<file path="src/rtl/vga_timing_pkg.sv">
// Shared constants and helpers for the VGA raster timing generator.
// Holds the 640x480@60 default timing, the default colour/coordinate widths,
// the flag bundle that travels down the latency-compensation pipe, and the
// h/v total helper functions.
package vga_timing_pkg;

    localparam int unsigned DefHActive = 640;
    localparam int unsigned DefHFp     = 16;
    localparam int unsigned DefHSync   = 96;
    localparam int unsigned DefHBp     = 48;
    localparam int unsigned DefVActive = 480;
    localparam int unsigned DefVFp     = 10;
    localparam int unsigned DefVSync   = 2;
    localparam int unsigned DefVBp     = 33;
    localparam int unsigned DefColorW  = 4;
    localparam int unsigned DefCoordW  = 10;

    // Raw per-pixel decode, delayed as one bundle so all flags stay aligned.
    typedef struct packed {
        logic hs;
        logic vs;
        logic de;
        logic ls;
        logic fs;
    } flags_t;

    localparam int unsigned FlagW = $bits(flags_t);

    function automatic int unsigned h_total(input int unsigned active, input int unsigned fp,
                                            input int unsigned sync, input int unsigned bp);
        return active + fp + sync + bp;
    endfunction

    function automatic int unsigned v_total(input int unsigned active, input int unsigned fp,
                                            input int unsigned sync, input int unsigned bp);
        return active + fp + sync + bp;
    endfunction

endpackage

</file>
<file path="src/rtl/vga_timing_gen_if.sv">
// Pixel-side bus of the VGA timing generator.
// master: the generator (takes EN/CSEL, drives coordinates, syncs, DE, RGB, strobes).
// slave : the colour source / board side (drives EN/CSEL, observes everything else).
interface vga_timing_gen_if
    import vga_timing_pkg::*;
#(
    parameter int unsigned COLOR_W = DefColorW,
    parameter int unsigned COORD_W = DefCoordW
);
    logic                   EN;
    logic [3*COLOR_W-1:0]   CSEL;
    logic [COORD_W-1:0]     HCOORD;
    logic [COORD_W-1:0]     VCOORD;
    logic                   HSYNC;
    logic                   VSYNC;
    logic                   DE;
    logic [COLOR_W-1:0]     RED;
    logic [COLOR_W-1:0]     GREEN;
    logic [COLOR_W-1:0]     BLUE;
    logic                   LINE_START;
    logic                   FRAME_START;

    modport master (
        input  EN, CSEL,
        output HCOORD, VCOORD, HSYNC, VSYNC, DE, RED, GREEN, BLUE, LINE_START, FRAME_START
    );

    modport slave (
        output EN, CSEL,
        input  HCOORD, VCOORD, HSYNC, VSYNC, DE, RED, GREEN, BLUE, LINE_START, FRAME_START
    );
endinterface

</file>
<file path="src/rtl/vga_delay_line.sv">
// WIDTH x DEPTH enable-qualified shift register with asynchronous clear.
// Ports: CLK clock, aclr_i async active-high clear, en shift enable,
//        din input word, dout word delayed by DEPTH enabled cycles.
// DEPTH = 0 degenerates to a combinational pass-through.
module vga_delay_line #(
    parameter int unsigned WIDTH = 1,
    parameter int unsigned DEPTH = 1
) (
    input  logic             CLK,
    input  logic             aclr_i,
    input  logic             en,
    input  logic [WIDTH-1:0] din,
    output logic [WIDTH-1:0] dout
);

    if (DEPTH == 0) begin : g_pass
        logic unused_ctrl;
        assign unused_ctrl = ^{CLK, aclr_i, en};
        assign dout = din;
    end else begin : g_pipe
        logic [WIDTH-1:0] stage_q [DEPTH];

        always_ff @(posedge CLK or posedge aclr_i) begin
            if (aclr_i) begin
                for (int i = 0; i < DEPTH; i++) stage_q[i] <= '0;
            end else if (en) begin
                stage_q[0] <= din;
                for (int i = 1; i < DEPTH; i++) stage_q[i] <= stage_q[i-1];
            end
        end

        assign dout = stage_q[DEPTH-1];
    end

endmodule

</file>
<file path="src/rtl/vga_timing_gen.sv">
// Parametrised VGA raster timing generator and pixel output stage.
// Ports: CLK clock; aclr_i async active-high reset;
//        bus (master): EN pixel enable, CSEL {R,G,B} in; HCOORD/VCOORD request
//        coordinates, HSYNC/VSYNC/DE/RED/GREEN/BLUE pins, LINE_START/FRAME_START out.
// Coordinates leave PIX_LAT+1 enabled cycles ahead of the pins so the upstream
// colour lookup can take PIX_LAT cycles; sync/DE/strobe flags are delayed to match.
module vga_timing_gen
    import vga_timing_pkg::*;
#(
    parameter int unsigned H_ACTIVE = DefHActive,
    parameter int unsigned H_FP     = DefHFp,
    parameter int unsigned H_SYNC   = DefHSync,
    parameter int unsigned H_BP     = DefHBp,
    parameter int unsigned V_ACTIVE = DefVActive,
    parameter int unsigned V_FP     = DefVFp,
    parameter int unsigned V_SYNC   = DefVSync,
    parameter int unsigned V_BP     = DefVBp,
    parameter logic        HS_POL   = 1'b0,
    parameter logic        VS_POL   = 1'b0,
    parameter int unsigned COLOR_W  = DefColorW,
    parameter int unsigned COORD_W  = DefCoordW,
    parameter int unsigned PIX_LAT  = 1
) (
    input  logic             CLK,
    input  logic             aclr_i,
    vga_timing_gen_if.master bus
);

    localparam int unsigned H_TOTAL = h_total(H_ACTIVE, H_FP, H_SYNC, H_BP);
    localparam int unsigned V_TOTAL = v_total(V_ACTIVE, V_FP, V_SYNC, V_BP);

    if (PIX_LAT > 3) begin : g_bad_pix_lat
        $error("vga_timing_gen: PIX_LAT must be in 0..3");
    end
    if ((((H_TOTAL - 1) >> COORD_W) != 0) || (((V_TOTAL - 1) >> COORD_W) != 0))
    begin : g_bad_coord_w
        $error("vga_timing_gen: COORD_W too small for H_TOTAL-1 / V_TOTAL-1");
    end
    if ((H_SYNC == 0) || (V_SYNC == 0)) begin : g_bad_sync
        $error("vga_timing_gen: sync widths must be non-zero");
    end

    localparam logic [COORD_W-1:0] HLast    = COORD_W'(H_TOTAL - 1);
    localparam logic [COORD_W-1:0] VLast    = COORD_W'(V_TOTAL - 1);
    localparam logic [COORD_W-1:0] HActive  = COORD_W'(H_ACTIVE);
    localparam logic [COORD_W-1:0] VActive  = COORD_W'(V_ACTIVE);
    localparam logic [COORD_W-1:0] HsFirst  = COORD_W'(H_ACTIVE + H_FP);
    localparam logic [COORD_W-1:0] HsLast   = COORD_W'(H_ACTIVE + H_FP + H_SYNC - 1);
    localparam logic [COORD_W-1:0] VsFirst  = COORD_W'(V_ACTIVE + V_FP);
    localparam logic [COORD_W-1:0] VsLast   = COORD_W'(V_ACTIVE + V_FP + V_SYNC - 1);

    // Raster counters.
    logic [COORD_W-1:0] h_q, v_q;

    always_ff @(posedge CLK or posedge aclr_i) begin
        if (aclr_i) begin
            h_q <= '0;
            v_q <= '0;
        end else if (bus.EN) begin
            if (h_q == HLast) begin
                h_q <= '0;
                v_q <= (v_q == VLast) ? '0 : v_q + COORD_W'(1);
            end else begin
                h_q <= h_q + COORD_W'(1);
            end
        end
    end

    assign bus.HCOORD = h_q;
    assign bus.VCOORD = v_q;

    // Decode of the coordinate currently being requested.
    flags_t raw, dly;

    always_comb begin
        raw    = '0;
        raw.hs = (h_q >= HsFirst) && (h_q <= HsLast);
        raw.vs = (v_q >= VsFirst) && (v_q <= VsLast);
        raw.de = (h_q < HActive) && (v_q < VActive);
        raw.ls = (h_q == '0);
        raw.fs = (h_q == '0) && (v_q == '0);
    end

    vga_delay_line #(
        .WIDTH (FlagW),
        .DEPTH (PIX_LAT)
    ) u_flag_dly (
        .CLK    (CLK),
        .aclr_i (aclr_i),
        .en     (bus.EN),
        .din    (raw),
        .dout   (dly)
    );

    // Output register: CSEL and the delayed flags belong to the same pixel here.
    logic                 hsync_q, vsync_q, de_q, ls_q, fs_q;
    logic [3*COLOR_W-1:0] rgb_q;

    always_ff @(posedge CLK or posedge aclr_i) begin
        if (aclr_i) begin
            hsync_q <= ~HS_POL;
            vsync_q <= ~VS_POL;
            de_q    <= 1'b0;
            rgb_q   <= '0;
            ls_q    <= 1'b0;
            fs_q    <= 1'b0;
        end else if (bus.EN) begin
            hsync_q <= dly.hs ? HS_POL : ~HS_POL;
            vsync_q <= dly.vs ? VS_POL : ~VS_POL;
            de_q    <= dly.de;
            rgb_q   <= dly.de ? bus.CSEL : '0;
            ls_q    <= dly.ls;
            fs_q    <= dly.fs;
        end
    end

    assign bus.HSYNC = hsync_q;
    assign bus.VSYNC = vsync_q;
    assign bus.DE    = de_q;
    assign bus.RED   = rgb_q[3*COLOR_W-1 -: COLOR_W];
    assign bus.GREEN = rgb_q[2*COLOR_W-1 -: COLOR_W];
    assign bus.BLUE  = rgb_q[COLOR_W-1:0];

    // Column-0 pixel can sit on the pins for several CLKs when EN is sparse;
    // gating with EN leaves exactly one CLK per presented pixel.
    assign bus.LINE_START  = ls_q & bus.EN;
    assign bus.FRAME_START = fs_q & bus.EN;

endmodule

</file>
<file path="src/flat_wrapper.sv">
// flat-port wrapper written by rule: the top's interface ports become plain ports
module vga_timing_gen_flat import vga_timing_pkg::*;
#(
    parameter int unsigned H_ACTIVE = DefHActive,
    parameter int unsigned H_FP     = DefHFp,
    parameter int unsigned H_SYNC   = DefHSync,
    parameter int unsigned H_BP     = DefHBp,
    parameter int unsigned V_ACTIVE = DefVActive,
    parameter int unsigned V_FP     = DefVFp,
    parameter int unsigned V_SYNC   = DefVSync,
    parameter int unsigned V_BP     = DefVBp,
    parameter logic        HS_POL   = 1'b0,
    parameter logic        VS_POL   = 1'b0,
    parameter int unsigned COLOR_W  = DefColorW,
    parameter int unsigned COORD_W  = DefCoordW,
    parameter int unsigned PIX_LAT  = 1
)
  (CLK, aclr_i, bus_EN, bus_CSEL, bus_HCOORD, bus_VCOORD, bus_HSYNC, bus_VSYNC, bus_DE, bus_RED, bus_GREEN, bus_BLUE, bus_LINE_START, bus_FRAME_START);
  vga_timing_gen_if #(.COLOR_W(COLOR_W), .COORD_W(COORD_W)) bus_i ();
  input  logic CLK;
  input  logic aclr_i;
  input wire logic [$bits(bus_i.EN)-1:0] bus_EN;
  input wire logic [$bits(bus_i.CSEL)-1:0] bus_CSEL;
  output wire logic [$bits(bus_i.HCOORD)-1:0] bus_HCOORD;
  output wire logic [$bits(bus_i.VCOORD)-1:0] bus_VCOORD;
  output wire logic [$bits(bus_i.HSYNC)-1:0] bus_HSYNC;
  output wire logic [$bits(bus_i.VSYNC)-1:0] bus_VSYNC;
  output wire logic [$bits(bus_i.DE)-1:0] bus_DE;
  output wire logic [$bits(bus_i.RED)-1:0] bus_RED;
  output wire logic [$bits(bus_i.GREEN)-1:0] bus_GREEN;
  output wire logic [$bits(bus_i.BLUE)-1:0] bus_BLUE;
  output wire logic [$bits(bus_i.LINE_START)-1:0] bus_LINE_START;
  output wire logic [$bits(bus_i.FRAME_START)-1:0] bus_FRAME_START;
  assign bus_i.EN = bus_EN;
  assign bus_i.CSEL = bus_CSEL;
  assign bus_HCOORD = bus_i.HCOORD;
  assign bus_VCOORD = bus_i.VCOORD;
  assign bus_HSYNC = bus_i.HSYNC;
  assign bus_VSYNC = bus_i.VSYNC;
  assign bus_DE = bus_i.DE;
  assign bus_RED = bus_i.RED;
  assign bus_GREEN = bus_i.GREEN;
  assign bus_BLUE = bus_i.BLUE;
  assign bus_LINE_START = bus_i.LINE_START;
  assign bus_FRAME_START = bus_i.FRAME_START;
  vga_timing_gen #(.H_ACTIVE(H_ACTIVE), .H_FP(H_FP), .H_SYNC(H_SYNC), .H_BP(H_BP), .V_ACTIVE(V_ACTIVE), .V_FP(V_FP), .V_SYNC(V_SYNC), .V_BP(V_BP), .HS_POL(HS_POL), .VS_POL(VS_POL), .COLOR_W(COLOR_W), .COORD_W(COORD_W), .PIX_LAT(PIX_LAT)) u_core (.CLK(CLK), .aclr_i(aclr_i), .bus(bus_i));
endmodule
</file>
<file path="config.mk">
export PLATFORM = asap7
export DESIGN_NAME = vga_timing_gen_flat
export DESIGN_NICKNAME = d
export VERILOG_FILES = /design/src/rtl/vga_timing_pkg.sv /design/src/rtl/vga_timing_gen_if.sv /design/src/rtl/vga_delay_line.sv /design/src/rtl/vga_timing_gen.sv /design/src/flat_wrapper.sv
export SDC_FILE = /design/constraint.sdc
export NUM_CORES = 1
export LEC_CHECK = 0
export BUFFER_PORTS_ARGS = -buffer_cell BUFx4_ASAP7_75t_R
export CORE_ASPECT_RATIO = 0.8
export CORE_MARGIN = 0.75
export CORE_UTILIZATION = 42
export CORNER = BC
export CTS_CLUSTER_DIAMETER = 40
export DETAILED_ROUTE_END_ITERATION = 8
export GPL_ROUTABILITY_DRIVEN = 0
export PLACE_DENSITY = 0.69
export SLEW_MARGIN = 15
export SYNTH_ARGS = -nofsm -noshare
export SYNTH_HDL_FRONTEND = slang
export SYNTH_SLANG_ARGS = --single-unit
</file>
<file path="constraint.sdc">
# times in ps, capacitances in fF
create_clock -name CLK -period 225 [get_ports CLK]
set_input_delay 45 -clock CLK [delete_from_list [all_inputs] [get_ports CLK]]
set_output_delay 45 -clock CLK [all_outputs]
set_load 1 [all_outputs]
</file>
==> flow_summary.yaml, run 1 <==
pwr:
  p_int_uw: 619
  vdd_drop_max_v: 0.00435
  clkPwrFrac_pct: 19.8
  p_switching_uw: 319
  seqPwrFrac_pct: 40.2
  powerDensity_nw_per_um2: 23100
  p_sw_share_pct: 34.0
  p_leak_nw: 20.2
  p_comb_share_pct: 40.0
global_routing:
  grt_overflow: 0
  track_usage_pct: 7.37
  grt_max_degree: 21
  grt_pass1_vias: 2086
  grt_pass1_wl_um: 973
layout:
  synthToLayoutAreaGrowth_pct: 30.9
  nets: 320
  fin_cells: 362
  register_area_um2: 15.9
  multi_input_area_um2: 12.0
  n_antenna_cell: 0
  fillers: 436
  layout-drive-gt1-share_pct: 33.7
setup_path:
  slowest_delay_ps: 58
  cp_slowest_cell: "DFFASRHQNx1"
  cp-start-kind: "flop"
  path_max_fanout: 7
  crit_chain: "BUFx3 -> NOR3x1 -> AND5x1 -> AND4x2 -> AO221x1"
  arrival_ps: 227
  crit_required_ps: 252
  crit_type: "flop to flop"
  endpoint_kind: "flop"
sta:
  finalHoldViolCount: 0
  fin_tns_setup_ps: 0
  skew_ps: 3.75
  fin_crit_sh_pct: 88.8
  rsz0062_at_grt: "no"
  max_slew.worst_pin.slew_ps: 106
  drv_slew: 0
  finalSetupViolations: 0
  max_freq_mhz: 5010
  fin_crit_ps: 200
  maxSlewHeadroom_pct: 66.8
clock_network:
  clk_pin_slew_ps: 28
  cts_tree: "done"
  holdBufCountCts: 0
  htreeDepth: 2
  clockBufferDepth: 2
  clk_latency_ps: 40
  numCtsBuffers: 5
  cts_setup_buffers: 0
  ctsResizeCount: 0
  cts-root-buf: "BUFx2"
  clock_sinks: 42
routing:
  postRouteAntennaNets: 0
  wl_per_cell_um: 1.60
  vias: 2219
  post-route-drc-count: 0
  via_per_inst: 6.13
  wirelength_um: 581
  dr.pass1.iters: 2
  first_iter_violations: 65
placed_design:
  io_buffers: 51
  hpwl_um: 446
  dp.cells: 354
floorplan:
  num_rows: 28
  dieWidth_um: 11.1
  start_util_pct: 42.9
  ioPinCount: 52
  die_y_um: 9.18
  core_um2: 72.3
  dieArea_um2: 102
synthesis:
  ys_ff_latch: 42
  yosysUniqueCellTypes: 31
  ys.flop_type: "DFFASRHQNx1"
  synth_area_um2: 31.0
  yosysSeqAreaShare_pct: 51.4
  avgSynthCellArea_um2: 0.150
  synth_warnings: 1
  async_reset_ff_share_pct: 100
  synthCells: 206
job:
  maxCapViolations: 0
status:
  outcome: "finished, final reports clean"
hold_path:
  hold_path_class: "input port to flop"
-- cell type report --
class                   count  share of cell area [%]
inverters                  45                    4.86
well taps                  56                    4.03
flip-flops and latches     42                    39.3
tie cells                  42                    4.53
multi-input cells         107                    29.7
clock inverters             1                   0.180
repair buffers             62                    15.4
clock buffers               7                    2.05
-- final timing paths --
kind	startpoint	endpoint	slack (ps)	cells past startpoint
setup / recovery	u_core.bus.HCOORD[4]	u_core.bus.VCOORD[3]	25	5
hold / removal	bus_CSEL[3]	u_core.rgb_q[3]	19	2
setup reg to reg	u_core.bus.HCOORD[4]	u_core.bus.VCOORD[3]	25	5
hold reg to reg	u_core.u_flag_dly.dout[2]	u_core.bus.DE	46	2
max in group asynchronous	aclr_i	u_core.fs_q	138	3
min in group asynchronous	aclr_i	u_core.rgb_q[8]	30	2
-- through the flow --
stage	cell area [µm²]	power [mW]	hold WS (ps)	util, %	worst slack (ps)
final	40.5	0.938	19.3	56.1	25.3
after global routing	40.5	0.974	15.9	56.1	19.6
after CTS	40.5	0.943	18.0	56.1	27.9
after detailed placement	39.6	0.760	46.6	54.8	28.1
after global placement	39.6	0.756	46.2	54.8	30.8
after floorplan	32.8	0.638	45.2	-	36.5
-- metal layers --
layer | routed length, µm | vias to the layer above | part of all wire, % | global-route usage [%]
M7 | 0 | - | 0 | 0
M6 | 0 | 0 | 0 | 0
M4 | 50 | 33 | 8.6 | 2.19
M1 | - | 833 | - | -
M2 | 244 | 1243 | 42 | 18.3
M3 | 263 | 110 | 45 | 13.1
M5 | 23 | 0 | 4.0 | 2.70
-- cell usage in the layout (no fill, tap or decap), types with 3 or more instances in the layout --
master       count
OR3x1            5
NOR2x1           5
BUFx4           51
AO22x1          13
DFFASRHQNx1     42
OR2x2            3
NAND2x1          7
OAI21x1          3
BUFx3           10
BUFx2            5
OA21x2           7
AO32x1           3
XNOR2x2          7
TIEHIx1         42
INVx1           45
AND3x1           6
OR4x2            3
AO21x1           5
AND4x1           7
AND2x2           8
XNOR2x1          4
AND5x1           4
OR4x1            4
-- critical path: cells and delay by family (launching register included) --
kind / cells / cell delay (ps)
flops: 1 / 58
compound gates: 1 / 15
buf+inv: 1 / 24
simple gates: 3 / 87
-- flip-flops by register name, summed over array words and instances (netlist names) --
| signal | count |
|---|---|
| u_core.bus.DE | 1 |
| u_core.bus.HCOORD | 10 |
| u_core.bus.HSYNC | 1 |
| u_core.ls_q | 1 |
| u_core.fs_q | 1 |
| u_core.bus.VSYNC | 1 |
| u_core.rgb_q | 12 |
| u_core.u_flag_dly.dout | 5 |
| u_core.bus.VCOORD | 10 |
-- synth_stat cells (all sizes together) (3+ instances only) --
library cell / count / area (µm²)
NOR2: 5 / 0.437
AO22: 13 / 1.71
AND3: 6 / 0.525
OR2: 3 / 0.262
OR4: 7 / 0.758
BUF: 11 / 0.991
AND2: 8 / 0.700
AO32: 3 / 0.350
NAND2: 7 / 0.612
DFFASRHQN: 42 / 15.9
AND5: 4 / 0.467
XNOR2: 11 / 1.82
OR3: 7 / 0.671
AO21: 5 / 0.437
INV: 45 / 1.97
OAI21: 3 / 0.350
AND4: 8 / 0.831
OA21: 7 / 0.714
-- power groups by stage --
stage / logic, mW / registers (mW) / clock network [mW]
finish: 0.375 / 0.377 / 0.186
global route: 0.395 / 0.383 / 0.196
CTS: 0.378 / 0.377 / 0.188
detailed placement: 0.376 / 0.384 / 0
global placement: 0.373 / 0.384 / 0
floorplan: 0.277 / 0.360 / 0
-- logic make-up after synthesis --
group                  after synthesis  synth area share (%)
AND/OR/NAND/NOR                     61                  19.8
buffers and inverters               56                  9.56
flip-flops                          42                  51.4
AO/OA/AOI/OAI                       35                  13.2
XOR/XNOR                            11                  5.89
other                                1                 0.141
Power figures use the tool's default switching activity.
==> inputs of run 2 (changes only) <==
CTS_BUF_LIST = BUFx2_ASAP7_75t_R   (was unset)
==> flow_summary.yaml, run 2 (synthesis results as in run 1) <==
layout:
  fillers: 438
  layout-drive-gt1-share_pct: 33.7
  n_antenna_cell: 0
  synthToLayoutAreaGrowth_pct: 29.8
  final_common_cell: "BUFx4"
  fin_util_pct: 55.6
  largest_reg_flops: 12
  layout_common_cells: "BUFx4 (51), INVx1 (45), DFFASRHQNx1 (42), TIEHIx1 (42), AO22x1 (13)"
  nets: 320
  final_area_um2: 40.2
  regMostFlops: "u_core.rgb_q"
clock_network:
  holdBufCountCts: 0
  clk_latency_ps: 40
  cts_setup_buffers: 0
  ctsResizeCount: 0
  htreeDepth: 2
  clk_pin_slew_ps: 28
  clockBufferDepth: 2
  numCtsBuffers: 5
  cts-root-buf: "BUFx2"
  clock_sinks: 42
  cts_tree: "done"
setup_path:
  cp_slowest_cell: "DFFASRHQNx1"
  crit_type: "flop to flop"
  crit_required_ps: 252
  startpoint: "u_core.bus.HCOORD[4]"
  slowest_delay_ps: 58
  arrival_ps: 227
  crit_chain: "BUFx3 -> NOR3x1 -> AND5x1 -> AND4x2 -> AO221x1"
  cp-start-kind: "flop"
  endpoint_kind: "flop"
  path_max_fanout: 7
  r2r-start: "u_core.bus.HCOORD[4]"
pwr:
  vdd_drop_max_v: 0.00425
  seqPwrFrac_pct: 42.8
  clkPwrFrac_pct: 14.6
  p_sw_share_pct: 36.3
  powerDensity_nw_per_um2: 22000
  p_total_uw: 883
  p_int_uw: 562
  p_comb_share_pct: 42.6
  p_leak_nw: 19.8
  p_switching_uw: 320
job:
  maxCapViolations: 0
routing:
  via_per_inst: 6.15
  wl_per_cell_um: 1.62
  dr.pass1.iters: 4
  vias: 2227
  first_iter_violations: 67
  wirelength_um: 585
  post-route-drc-count: 0
  postRouteAntennaNets: 0
floorplan:
  dieArea_um2: 102
  dieWidth_um: 11.1
  core_um2: 72.3
  ioPinCount: 52
  start_util_pct: 42.9
  num_rows: 28
  die_y_um: 9.18
global_routing:
  grt_max_degree: 21
  track_usage_pct: 7.37
  grt_pass1_vias: 2084
  grt_overflow: 0
  grt_pass1_wl_um: 972
placed_design:
  preCtsSetupSlack_ps: 28.1
  io_buffers: 51
  hpwl_um: 446
  placed_area_um2: 39.6
hold_path:
  min-delay-start: "bus_CSEL[3]"
  hold_path_class: "input port to flop"
sta:
  fin_crit_sh_pct: 88.5
  maxSlewHeadroom_pct: 66.8
  drv_slew: 0
  max_slew.worst_pin.slew_ps: 106
  finalSetupViolations: 0
  finalWorstSetupSlack_ps: 25.9
  fin_tns_setup_ps: 0
  skew_ps: 3.76
  rsz0062_at_grt: "no"
  max_freq_mhz: 5020
  fin_crit_ps: 199
  finalHoldViolCount: 0
status:
  outcome: "finished, final reports clean"
==> run 2: critical path, delay by kind of cell (launching register included) <==
family                 cells  cell delay (ps)
buffers and inverters      1               24
and+or+nand+nor            3               87
DFF                        1               58
AOI/OAI and AO/OA          1               15
==> run 2: final timing paths <==
path,slack [ps],depth (start not counted),end
max,26,5,u_core.bus.VCOORD[3]
min,19,2,u_core.rgb_q[3]
max reg2reg,26,5,u_core.bus.VCOORD[3]
min reg2reg,47,2,u_core.ls_q
max in group asynchronous,138,3,u_core.fs_q
min in group asynchronous,30,2,u_core.rgb_q[8]
==> run 2: layout make-up <==
type                       count  area, µm²  share of cell area, %
clock buffer                   5      0.365                  0.907
multi-input combinational    107       12.0                   30.0
sequential                    42       15.9                   39.6
inverter                      45       1.97                   4.90
tie                           42       1.84                   4.57
tap                           56       1.63                   4.06
clock inverter                 3      0.190                  0.472
timing repair buffer          62       6.23                   15.5
==> run 2: metrics by stage <==
step                cells  hold slack [ps]
finish                362             19.3
global route          362             15.9
detailed placement    354             46.6
CTS                   362             18.0
global placement      354             46.2
floorplan             247             45.2
==> run 2: power by group through the flow <==
stage	clock network [mW]	logic [mW]	registers, mW
detailed placement	0	0.376	0.384
floorplan	0	0.277	0.360
finish	0.129	0.376	0.378
CTS	0.131	0.378	0.377
global placement	0	0.373	0.384
global route	0.139	0.395	0.383
==> run 2: routing by layer <==
| metal | global-route usage, % | up-vias | wire (µm) |
|---|---|---|---|
| M1 | - | 834 | - |
| M5 | 2.70 | 0 | 23 |
| M3 | 13.0 | 124 | 264 |
| M6 | 0 | 0 | 0 |
| M4 | 2.19 | 33 | 51 |
| M7 | 0 | - | 0 |
| M2 | 18.4 | 1236 | 246 |
==> inputs of run 3 (changes only) <==
MAX_ROUTING_LAYER = M5   (was unset)
==> flow_summary.yaml, run 3 (synthesis results as in run 1) <==
status:
  outcome: "finished, final reports clean"
clock_network:
  ctsResizeCount: 0
  clk_latency_ps: 42
  clock_sinks: 42
  clk_pin_slew_ps: 29
  numCtsBuffers: 5
  clockBufferDepth: 2
  holdBufCountCts: 0
  cts-root-buf: "BUFx2"
  htreeDepth: 2
  cts_setup_buffers: 0
  cts_tree: "done"
pwr:
  powerDensity_nw_per_um2: 22100
  vdd_drop_max_v: 0.00424
  p_leak_nw: 19.9
routing:
  post-route-drc-count: 0
  via_per_inst: 6.15
  vias: 2234
  wl_per_cell_um: 1.63
  first_iter_violations: 84
  wirelength_um: 590
  dr.pass1.iters: 3
  postRouteAntennaNets: 0
setup_path:
  endpoint_kind: "flop"
  crit_type: "flop to flop"
  slowest_delay_ps: 61
  cp-start-kind: "flop"
  crit_chain: "OR4x1 -> OR4x2 -> OR5x1 -> XNOR2x1"
  rrSetupSlack_ps: 26
  cp_slowest_cell: "DFFASRHQNx1"
  crit_required_ps: 253
  path_max_fanout: 6
  arrival_ps: 227
sta:
  fin_crit_sh_pct: 88.5
  fin_tns_setup_ps: 0
  fin_crit_ps: 199
  finalSetupViolations: 0
  max_slew.worst_pin.slew_ps: 102
  skew_ps: 5.19
  maxSlewHeadroom_pct: 68.2
  rsz0062_at_grt: "no"
  fin_hold_ws_ps: 18.8
  max_freq_mhz: 5020
  finalHoldViolCount: 0
  drv_slew: 0
placed_design:
  hpwl_um: 452
  io_buffers: 51
floorplan:
  core_um2: 72.3
  start_util_pct: 42.9
  die_y_um: 9.18
  dieWidth_um: 11.1
  num_rows: 28
  ioPinCount: 52
  dieArea_um2: 102
global_routing:
  track_usage_pct: 9.55
  grt_pass1_vias: 2021
  grt_overflow: 0
  grt_pass1_wl_um: 985
  grt_max_degree: 19
layout:
  n_antenna_cell: 0
  synthToLayoutAreaGrowth_pct: 30.2
  layout-drive-gt1-share_pct: 33.9
  fin_util_pct: 55.8
  layout_common_cells: "BUFx4 (51), INVx1 (45), DFFASRHQNx1 (42), TIEHIx1 (42), AO22x1 (13)"
  fillers: 403
  regMostFlops: "u_core.rgb_q"
  nets: 321
  final_common_cell: "BUFx4"
  largest_reg_flops: 12
job:
  maxCapViolations: 0
hold_path:
  hold_path_class: "input port to flop"
==> run 3: cell type report <==
type	instances	area, µm²	share of cell area (%)
clock buffer	6	0.437	1.08
clock inverter	2	0.160	0.398
inverter	45	1.97	4.88
multi-input combinational	107	12.0	29.9
sequential	42	15.9	39.5
tap	56	1.63	4.05
tie	42	1.84	4.56
timing repair buffer	63	6.31	15.7
==> run 3: worst paths after layout <==
path,start,depth (start not counted),endpoint
worst max-delay path,u_core.bus.VCOORD[0],4,u_core.bus.VCOORD[8]
worst min-delay path,bus_CSEL[3],2,u_core.rgb_q[3]
worst max register to register,u_core.bus.VCOORD[0],4,u_core.bus.VCOORD[8]
worst min register to register,u_core.u_flag_dly.dout[2],2,u_core.bus.DE
max in group asynchronous,aclr_i,3,u_core.bus.HCOORD[9]
min in group asynchronous,aclr_i,2,u_core.bus.HCOORD[0]
==> run 3: worst max-delay path: cells and delay by family (launching register included) <==
kind,cells,cell delay (ps)
AND/OR/NAND/NOR,3,115
XOR/XNOR,1,10
flip-flops,1,61
==> run 3: metrics by stage <==
stage / cell area (µm²) / power, mW / instances / worst slack, ps
2_1_floorplan: 32.8 / 0.638 / 247 / 36.5
3_3_place_gp: 39.7 / 0.758 / 355 / 35.9
3_5_place_dp: 39.7 / 0.760 / 355 / 33.0
4_1_cts: 40.3 / 0.894 / 363 / 27.2
5_1_grt: 40.3 / 0.923 / 363 / 19.9
6_report: 40.3 / 0.890 / 363 / 25.9
==> run 3: routing by layer <==
| metal | share of wire [%] | global-route usage [%] | routed length [µm] |
|---|---|---|---|
| M2 | 41 | 18.3 | 240 |
| M3 | 45 | 13.1 | 268 |
| M4 | 10 | 2.39 | 59 |
| M5 | 3.6 | 2.42 | 21 |
| M6 | 0 | - | 0 |
| M7 | 0 | - | 0 |
==> run 3: where the power goes <==
group	total [mW]	internal [mW]	switching, mW	leakage, nW
sequential	0.378	0.310	0.0675	4.80
combinational	0.375	0.217	0.158	14.7
clock	0.138	0.0414	0.0963	0.375
